`config.mk`:
```
export PLATFORM = ihp-sg13g2
export DESIGN_NAME = prog_logic_unit_flat
export DESIGN_NICKNAME = d
export VERILOG_FILES = /design/src/rtl/pre_pkg.sv /design/src/rtl/prog_logic_unit_if.sv /design/src/rtl/plu_window.sv /design/src/rtl/prog_logic_unit.sv /design/src/flat_wrapper.sv
export SDC_FILE = /design/constraint.sdc
export NUM_CORES = 1
export LEC_CHECK = 0
export ABC_CLOCK_PERIOD_IN_PS = 2770
export BUFFER_PORTS_ARGS = -buffer_cell sg13g2_buf_2
export CAP_MARGIN = 20
export CORE_MARGIN = 25
export CORE_UTILIZATION = 43
export DETAILED_ROUTE_END_ITERATION = 10
export GPL_TIMING_DRIVEN = 0
export PLACE_DENSITY = 0.66
export SLEW_MARGIN = 10
export SYNTH_ARGS = -nofsm -noshare
export SYNTH_HDL_FRONTEND = slang
export SYNTH_SLANG_ARGS = --single-unit
```
`constraint.sdc`:
```
create_clock -name clk -period 2.77 [get_ports clk]
set_input_delay 0.1385 -clock clk [delete_from_list [all_inputs] [get_ports clk]]
set_output_delay 0.1385 -clock clk [all_outputs]
set_load 0.01 [all_outputs]
```
`src/rtl/pre_pkg.sv`:
```
// Shared constants for the programmable logic unit:
// mode encodings and common 3-input truth tables.
package pre_pkg;

    localparam logic MODE_PARALLEL = 1'b0;
    localparam logic MODE_STREAM   = 1'b1;

    localparam logic [7:0] TT_MAJ3 = 8'hE8;
    localparam logic [7:0] TT_XOR3 = 8'h96;

endpackage

```
`src/rtl/prog_logic_unit_if.sv`:
```
// Beat bus of the logic unit: input beat in,
// registered result out.
interface prog_logic_unit_if #(
    parameter int N_IN = 3
);
    logic            in_valid;
    logic [N_IN-1:0] a;
    logic            ser_in;
    logic            y;
    logic            y_valid;

    modport master (
        output in_valid,
        output a,
        output ser_in,
        input  y,
        input  y_valid
    );

    modport slave (
        input  in_valid,
        input  a,
        input  ser_in,
        output y,
        output y_valid
    );
endinterface

```
`src/rtl/plu_window.sv`:
```
// Sliding window over the serial stream with a
// saturating fill counter and two flush points.
module plu_window #(
    parameter int N_IN = 3
) (
    input  logic            clk,
    input  logic            rst_n,
    input  logic            shift_en,
    input  logic            ser_in,
    input  logic            pre_flush,
    input  logic            post_flush,
    output logic [N_IN-1:0] win_next,
    output logic            full
);

    localparam int FW = $clog2(N_IN + 1);
    localparam logic [FW-1:0] FILL_MAX = FW'(N_IN);
    localparam logic [FW-1:0] FILL_RDY = FW'(N_IN - 1);

    logic [N_IN-1:0] window;
    logic [N_IN-1:0] win_eff;
    logic [FW-1:0]   fill;
    logic [FW-1:0]   fill_eff;

    // pre_flush empties the window before this beat shifts in
    assign win_eff  = pre_flush ? '0 : window;
    assign fill_eff = pre_flush ? '0 : fill;

    assign win_next = (win_eff << 1) | N_IN'(ser_in);
    assign full     = fill_eff >= FILL_RDY;

    always_ff @(posedge clk or negedge rst_n) begin
        if (!rst_n) begin
            window <= '0;
            fill   <= '0;
        end else if (post_flush) begin
            window <= '0;
            fill   <= '0;
        end else if (shift_en) begin
            window <= win_next;
            fill   <= (fill_eff == FILL_MAX) ? FILL_MAX
                                             : fill_eff + 1'b1;
        end else if (pre_flush) begin
            window <= '0;
            fill   <= '0;
        end
    end

endmodule

```
`src/rtl/prog_logic_unit.sv`:
```
// Registered programmable N-input boolean unit with
// parallel and stream (pattern detect) modes.
module prog_logic_unit
    import pre_pkg::*;
#(
    parameter int                     N_IN     = 3,
    parameter logic [(1<<N_IN)-1:0]   TT_RESET = TT_MAJ3,
    parameter int                     CNT_W    = 8
) (
    input  logic                 clk,
    input  logic                 rst_n,
    input  logic                 cfg_we,
    input  logic [(1<<N_IN)-1:0] cfg_tt,
    input  logic                 mode,
    input  logic                 cnt_clr,
    output logic [CNT_W-1:0]     hit_cnt,
    prog_logic_unit_if.slave     bus
);

    localparam int TT_W = 1 << N_IN;
    localparam logic [CNT_W-1:0] CNT_MAX = '1;

    logic [TT_W-1:0] tt;
    logic            mode_q;
    logic            mode_chg;
    logic            shift_en;
    logic [N_IN-1:0] win_next;
    logic            win_full;
    logic [N_IN-1:0] idx;
    logic            emit;
    logic            res;
    logic            hit;
    logic            y_q;
    logic            yv_q;

    assign mode_chg = mode != mode_q;
    assign shift_en = bus.in_valid && (mode == MODE_STREAM);

    plu_window #(
        .N_IN(N_IN)
    ) u_win (
        .clk        (clk),
        .rst_n      (rst_n),
        .shift_en   (shift_en),
        .ser_in     (bus.ser_in),
        .pre_flush  (mode_chg),
        .post_flush (cfg_we),
        .win_next   (win_next),
        .full       (win_full)
    );

    always_comb begin
        idx  = bus.a;
        emit = 1'b1;
        if (mode == MODE_STREAM) begin
            idx  = win_next;
            emit = win_full;
        end
    end

    // evaluated against the current table, so a
    // same-cycle cfg_we only affects later beats
    assign res = tt[idx];
    assign hit = bus.in_valid && emit && res;

    always_ff @(posedge clk or negedge rst_n) begin
        if (!rst_n) begin
            tt      <= TT_RESET;
            mode_q  <= MODE_PARALLEL;
            y_q     <= 1'b0;
            yv_q    <= 1'b0;
            hit_cnt <= '0;
        end else begin
            if (cfg_we)
                tt <= cfg_tt;
            mode_q <= mode;
            yv_q   <= bus.in_valid && emit;
            if (bus.in_valid && emit)
                y_q <= res;
            if (cnt_clr)
                hit_cnt <= '0;
            else if (hit && hit_cnt != CNT_MAX)
                hit_cnt <= hit_cnt + 1'b1;
        end
    end

    assign bus.y       = y_q;
    assign bus.y_valid = yv_q;

endmodule

```
`src/flat_wrapper.sv`:
```
// flat-port wrapper written by rule: the top's interface ports become plain ports
module prog_logic_unit_flat import pre_pkg::*;
#(
    parameter int                     N_IN     = 3,
    parameter logic [(1<<N_IN)-1:0]   TT_RESET = TT_MAJ3,
    parameter int                     CNT_W    = 8
)
  (clk, rst_n, cfg_we, cfg_tt, mode, cnt_clr, hit_cnt, bus_in_valid, bus_a, bus_ser_in, bus_y, bus_y_valid);
  prog_logic_unit_if #(.N_IN(N_IN)) bus_i ();
  input  logic clk;
  input  logic rst_n;
  input  logic cfg_we;
  input  logic [(1<<N_IN)-1:0] cfg_tt;
  input  logic mode;
  input  logic cnt_clr;
  output logic [CNT_W-1:0] hit_cnt;
  input wire logic [$bits(bus_i.in_valid)-1:0] bus_in_valid;
  input wire logic [$bits(bus_i.a)-1:0] bus_a;
  input wire logic [$bits(bus_i.ser_in)-1:0] bus_ser_in;
  output wire logic [$bits(bus_i.y)-1:0] bus_y;
  output wire logic [$bits(bus_i.y_valid)-1:0] bus_y_valid;
  assign bus_i.in_valid = bus_in_valid;
  assign bus_i.a = bus_a;
  assign bus_i.ser_in = bus_ser_in;
  assign bus_y = bus_i.y;
  assign bus_y_valid = bus_i.y_valid;
  prog_logic_unit #(.N_IN(N_IN), .TT_RESET(TT_RESET), .CNT_W(CNT_W)) u_core (.clk(clk), .rst_n(rst_n), .cfg_we(cfg_we), .cfg_tt(cfg_tt), .mode(mode), .cnt_clr(cnt_clr), .hit_cnt(hit_cnt), .bus(bus_i));
endmodule
```
==> impl_metrics.tcl, run 1 <==
set metrics [dict create \
    outcome "finished clean" \
    syn_avg_cell_area_sq_um 17.4 \
    synth_commonest_cells "dfrbpq_1 (23), a21oi_1 (15), inv_1 (11), nand2_1 (11), o21ai_1 (11)" \
    die_h_um 121 \
    cts_tree "done" \
    p_per_area_nw_per_um2 266 \
    synth_ff_type "dfrbpq_1" \
    grt_setup_unrepaired "no" \
    setup_viol 0 \
    yosys-top-cells-area "dfrbpq_1 (52%), a21oi_1 (6.3%), mux2_1 (5.0%)" \
    fin_nets 185 \
    overflow 0 \
    crit_path_end_kind "flop" \
    initial_utilization_pct 45.2 \
    core_sq_um 4800 \
    ys_warn_count 1 \
    worstMarginPinSlew_ps 249 \
    hold_viol 0 \
    placed_cells 160 \
    cts-buffers-inserted 5 \
    wl_per_cell_um 25.1 \
    drc 0 \
    die_w_um 121 \
    combPwrFrac_pct 10.0 \
    grt.total_usage_pct 4.25 \
    die_area_sq_um 14700 \
    clk_pin_slew_worst_paths_ps 50 \
    drv_fanout 0 \
    seq_power_share_pct 69.2 \
    ios 28 \
    yosys.area.top_type "dfrbpq_1" \
    drt_iter0_drc 111 \
    worst_ep_arrival_time_ps 1550 \
    syn-num-nets 143 \
    drv_cap 0 \
    drive_gt1_share_pct 22.3 \
    clk_path_buf_depth 2 \
    final_util_pct 53.1 \
    worstSetupPathType "primary input to flop" \
    wirelength_mm 4.17 \
    clkPwrFrac_pct 20.8 \
    cp.required_ps 2830 \
    syn2layout_area_growth_pct 17.5 \
    synth-seq-cells 23 \
    ir_drop_v 0.00191 \
    maxSlewViolCount 0 \
    fin_cells 166 \
    clockRootBuffer "buf_4" \
    hpwlAfterDp_mm 3.36 \
    slew_headroom_pct 90.1 \
    worst_setup_path_start_kind "primary input" \
    synth_area_sq_um 2170 \
    yosysMostFrequentCell "dfrbpq_1" \
    grt_max_degree 9 \
    p_int_w 0.000563 \
    tns_ps 0 \
    rows 18 \
    antenna_found_initial 0 \
    finClkSkew_ps 2.89 \
    cts_sinks 23 \
    taps 0 \
    yosysSeqAreaShare_pct 51.9 \
    cts_setup_buffers 0 \
    synthCells 125 \
    vias 1000 \
    cts-hold-fix-buffers 0 \
    ant_nets 0 \
    grt_pass1_wl_mm 6.66 \
    power.switching_w 0.000114 \
    finalCriticalPeriod_ps 1490 \
    cts_resized 0 \
    place_congestion 0.522 \
    leakage_nw 152 \
    fillers 286 \
    holdCritPathClass "primary input to flop" \
    synth_cell_types 25 \
    min_period_over_period_pct 53.8 \
    via_per_inst 6.02 \
    switching_share_pct 16.9 \
    drt_pass1_iterations 4 \
    crit_fanout 8 \
    worst_skew_pair.late_latency_ps 190 \
    num_antenna_cells 0 \
    fmax_ghz 0.672 \
    grt_pass1_vias 1064 \
    yosysTopAreaCellShare_pct 51.9 \
    htreeDepth 2 \
    portBuffers 26 \
]
==> worst paths after layout <==
| check | start | slack, ps | depth (start not counted) | to |
|---|---|---|---|---|
| hold reg to reg | u_core.tt[1] | 300 | 2 | u_core.tt[1] |
| setup / recovery | mode | 1280 | 10 | u_core.hit_cnt[5] |
| max in group asynchronous | rst_n | 2200 | 3 | u_core.bus.y |
| setup reg to reg | u_core.mode_q | 1410 | 7 | u_core.hit_cnt[5] |
| min in group asynchronous | rst_n | 250 | 2 | u_core.hit_cnt[6] |
| hold / removal | mode | 40 | 1 | u_core.mode_q |
==> area by class of cell <==
type	instances	area, sq um	area share (%)
clock inverter	1	5.44	0.214
sequential	23	1130	44.2
buffer	5	76.2	2.99
inverter	11	59.9	2.35
clock buffer	5	72.6	2.85
timing repair buffer	35	301	11.8
multi-input combinational	86	907	35.6
==> state kept, by name, summed over array words and instances (netlist names) <==
signal,cells
u_core.tt,8
u_core.mode_q,1
u_core.u_win.fill,2
u_core.hit_cnt,8
u_core.bus.y,1
u_core.bus.y_valid,1
u_core.u_win.window,2
==> cells in the final DEF (no fill, tap or decap), types with 2 or more instances in the layout <==
| master | synthesis | routed |
|---|---|---|
| nor3_1 | 2 | 2 |
| nand2_1 | 11 | 11 |
| nor2_1 | 10 | 10 |
| buf_8 | 2 | 2 |
| buf_2 | 0 | 26 |
| buf_4 | 1 | 6 |
| and2_1 | 5 | 5 |
| or3_1 | 4 | 4 |
| dfrbpq_1 | 23 | 23 |
| a21oi_1 | 15 | 15 |
| inv_1 | 11 | 12 |
| nor4_2 | 2 | 2 |
| nand4_1 | 3 | 3 |
| o21ai_1 | 11 | 11 |
| mux2_1 | 6 | 6 |
| a22oi_1 | 4 | 4 |
| and3_1 | 2 | 2 |
| buf_1 | 2 | 11 |
| nand3_1 | 4 | 4 |
==> kinds of logic after synthesis <==
family | count (synthesis) | synth area share, %
AOI/OAI and AO/OA | 30 | 12.9
buffers and inverters | 16 | 6.27
and+or+nand+nor | 48 | 21.2
DFF | 23 | 51.9
muxes | 8 | 7.69
==> worst max-delay path: stages <==
cell    delay [ps]
buf_2           60
buf_8           70
buf_1          150
mux2_2         250
mux2_1         140
mux4_1         260
buf_4          110
buf_1          140
and2_1         120
nor4_2         100
==> routing by layer <==
metal / vias up / routed length [um] / GRT usage [%]
Metal2: 444 / 2210 / 10.8
Metal4: 0 / 28 / 0
Metal5: - / 0 / 0
Metal3: 10 / 1930 / 6.66
Metal1: 546 / - / -
==> through the flow <==
| step | power (W) | hold slack (ps) | worst slack, ps | instance area [sq um] |
|---|---|---|---|---|
| global placement | 0.000536 | 245 | 1400 | 2410 |
| CTS | 0.000683 | 38.5 | 1290 | 2550 |
| global route | 0.000704 | 30.0 | 1190 | 2550 |
| finish | 0.000677 | 43.9 | 1280 | 2550 |
| detailed placement | 0.000542 | 247 | 1090 | 2470 |
| floorplan | 0.000512 | 171 | 1560 | 2170 |
==> power groups by stage <==
stage               registers [W]  clock network, W  logic [W]
floorplan                0.000474                 0  0.0000384
global placement         0.000474                 0  0.0000625
detailed placement       0.000474                 0  0.0000679
CTS                      0.000469          0.000146  0.0000683
global route             0.000469          0.000159  0.0000758
finish                   0.000469          0.000141  0.0000675
(Power assumes the default switching activity.)
==> run 2: changes to the inputs <==
- ABC_AREA: unset -> 1
- ABC_CLOCK_PERIOD_IN_PS: 2770 -> 1300
- PLACE_DENSITY: 0.66 -> 0.69
- clock period: 2.77 -> 1.3 ns (I/O delays scaled with it)
==> run 2 against run 1 <==
Net effect:
- sequential share of layout area fell by 1.4 points
- critical endpoint unchanged
- core utilization grew 2.2 points
- largest power group unchanged
- combinational power grew 110%
- critical path type is now flop to flop
- via count rose by 9.9%
- area after synthesis shrank 1.3%
- final area up 3.5%
- critical path depth up 2
- global-route usage about the same
- highest routed layer unchanged
- largest cell class unchanged
==> impl_metrics.tcl, run 2 <==
set metrics [dict create \
    synth_mux_area_share_pct 0.847 \
    wirelength_metal2_mm 2.31 \
    r2r_slack_ps 50 \
    rows 18 \
    hpwlAfterDp_mm 3.31 \
    yosysMostFrequentCell "nand2_1" \
    fmax_ghz 0.799 \
    place_congestion 0.489 \
    routed.top_layer "Metal4" \
    setup_viol 0 \
    synth_commonest_cells "nand2_1 (35), dfrbpq_1 (23), nand3_1 (18)" \
    finalCriticalPeriod_ps 1250 \
    seq_power_share_pct 70.0 \
    core_sq_um 4770 \
    wl_per_cell_um 21.3 \
    crit_fanout 6 \
    die_w_um 121 \
    synth-simple-area-share_pct 34.0 \
    synth_area_sq_um 2140 \
    reg_top3 "u_core.hit_cnt (8), u_core.tt (8)" \
    antenna_found_initial 0 \
    syn_avg_cell_area_sq_um 14.6 \
    grt.total_usage_pct 4.22 \
    grt_max_degree 9 \
    synth_xor_xnor_area_share_pct 0.677 \
    syn-num-nets 165 \
    min_period_over_period_pct 96.2 \
    ys_warn_count 1 \
    clk_path_buf_depth 2 \
    clk_pin_slew_worst_paths_ps 40 \
    ir_drop_v 0.00390 \
    mostFrequentLayoutCell "nand2_1" \
    switching_share_pct 16.8 \
    num_antenna_cells 0 \
    synth-seq-cells 23 \
    initial_utilization_pct 44.9 \
    worst_skew_pair.late_latency_ps 190 \
    via_per_inst 5.55 \
    synth_comb_area_leader "simple AND/OR/NAND/NOR gates" \
    p_int_w 0.00120 \
    synthCells 147 \
    cts-buffers-inserted 5 \
    drc 0 \
    yosys-top-cells-area "dfrbpq_1 (53%), nand2_1 (12%), nand3_1 (7.6%)" \
    dp_slack_ps -78.3 \
    fin_nets 217 \
    cts_sinks 23 \
    grt_pass1_wl_mm 6.67 \
    ant_nets 0 \
    grt_setup_unrepaired "yes" \
    worstSetupPathType "flop to flop" \
    metal4_length_um 60 \
    htreeDepth 2 \
    metal3_length_mm 1.85 \
    drv_fanout 0 \
    yosysSeqAreaShare_pct 52.6 \
    worstMarginPinSlew_ps 224 \
    synth_compound_area_share_pct 7.45 \
    worst_setup_path_start_kind "flop" \
    setup_ws_ps 49.0 \
    syn2layout_area_growth_pct 23.1 \
    worst_ep_arrival_time_ps 1320 \
    taps 0 \
    slew_headroom_pct 91.1 \
    crit_path_end_kind "flop" \
    clkPwrFrac_pct 20.3 \
    drive_gt1_share_pct 23.7 \
    cts_tree "done" \
    die_h_um 121 \
    finalPower_w 0.00144 \
    drt_pass1_iterations 4 \
    overflow 0 \
    grt_pass1_vias 1111 \
    wirelength_mm 4.22 \
    combPwrFrac_pct 9.7 \
    yosys.area.top_type "dfrbpq_1" \
    holdCritPathClass "primary input to flop" \
    finClkSkew_ps 3.98 \
    drt_iter0_drc 61 \
    leakage_nw 142 \
    ios 28 \
    die_area_sq_um 14500 \
    maxSlewViolCount 0 \
    final_cell_mix "nand2_1 (30), buf_2 (26), dfrbpq_1 (21)" \
    yosysTopAreaCellShare_pct 52.6 \
    outcome "finished clean" \
    p_per_area_nw_per_um2 547 \
    hold_viol 0 \
    drv_cap 0 \
    cp.required_ps 1370 \
    synth_cell_types 18 \
    vias 1099 \
    synth_ff_type "dfrbpq_1" \
    portBuffers 26 \
    power.switching_w 0.000243 \
    clockRootBuffer "buf_4" \
]
[run 2: cell types whose count changed in the layout (fill, tap and decap cells not counted), moves of 8 or more]
| cell | before | now |
|---|---|---|
| nand2_2 | 0 | 9 |
| buf_1 | 11 | 19 |
| nand2_1 | 11 | 30 |
| nand3_1 | 4 | 18 |
[run 2: power by group through the flow]
stage	clock (W)	sequential, W	combinational (W)
finish	0.000293	0.00101	0.000140
global route	0.000324	0.00101	0.000160
CTS	0.000296	0.00101	0.000133
detailed placement	0	0.00102	0.000129
global placement	0	0.00102	0.000121
floorplan	0	0.00102	0.0000674
[run 2: routing by layer]
layer	GRT usage (%)	vias to the layer above
Metal1	-	601
Metal2	10.6	482
Metal3	6.71	16
Metal4	0	0
Metal5	0	-
[run 2: final timing paths]
check | start | end | cells past startpoint
max reg2reg | u_core.hit_cnt[1] | u_core.hit_cnt[5] | 12
min in group asynchronous | rst_n | u_core.hit_cnt[3] | 2
max in group asynchronous | rst_n | u_core.hit_cnt[4] | 3
max | u_core.hit_cnt[1] | u_core.hit_cnt[5] | 12
min reg2reg | u_core.bus.y | u_core.bus.y | 2
min | cfg_tt[7] | u_core.tt[7] | 2
[run 2: layout make-up]
class,count,area [sq um]
flip-flops and latches,23,1130
repair buffers,45,390
clock buffers,5,72.6
inverters,15,83.5
plain buffers,2,14.5
clock inverters,1,5.44
multi-input cells,107,942
fillers,289,2130
[run 2: kinds of logic (layout without fill, tap and decap cells)]
family | after synthesis | count (layout)
DFF | 23 | 23
xor gates and xnor gates | 1 | 1
muxes | 1 | 1
and+or+nand+nor | 88 | 88
AOI/OAI and AO/OA | 17 | 17
buffers and inverters | 17 | 68
[run 2: stage by stage]
stage          instances  TNS, ps  util, %  hold WS, ps  cell area, sq um
6_report             198        0     55.3         3.12              2640
5_1_grt              198     -259     55.3         1.23              2640
4_1_cts              190        0     53.3        0.109              2540
3_5_place_dp         180     -290     51.0          200              2430
3_3_place_gp         173    -38.6     49.9          196              2380
2_1_floorplan        147        0        -         97.2              2140
[run 2: critical path: stages (launching register included)]
cell,delay [ps]
dfrbpq_2,210
nand2_2,60
inv_2,50
nand2_2,60
nor2b_2,100
nand2_2,80
nor3_2,140
nand2_2,80
nand3_1,50
buf_4,100
nand2_2,90
nand2_1,50
nand2_1,50
[run 2: what timing repair did]
action / CTS / global route
setup buffers: 4 / 7
endpoints found under the hold margin: 0 / 1
gates resized for setup: 1 / 8
pin swaps: 1 / 4
endpoints found under the setup margin: 5 / 6
hold buffers: 0 / 1
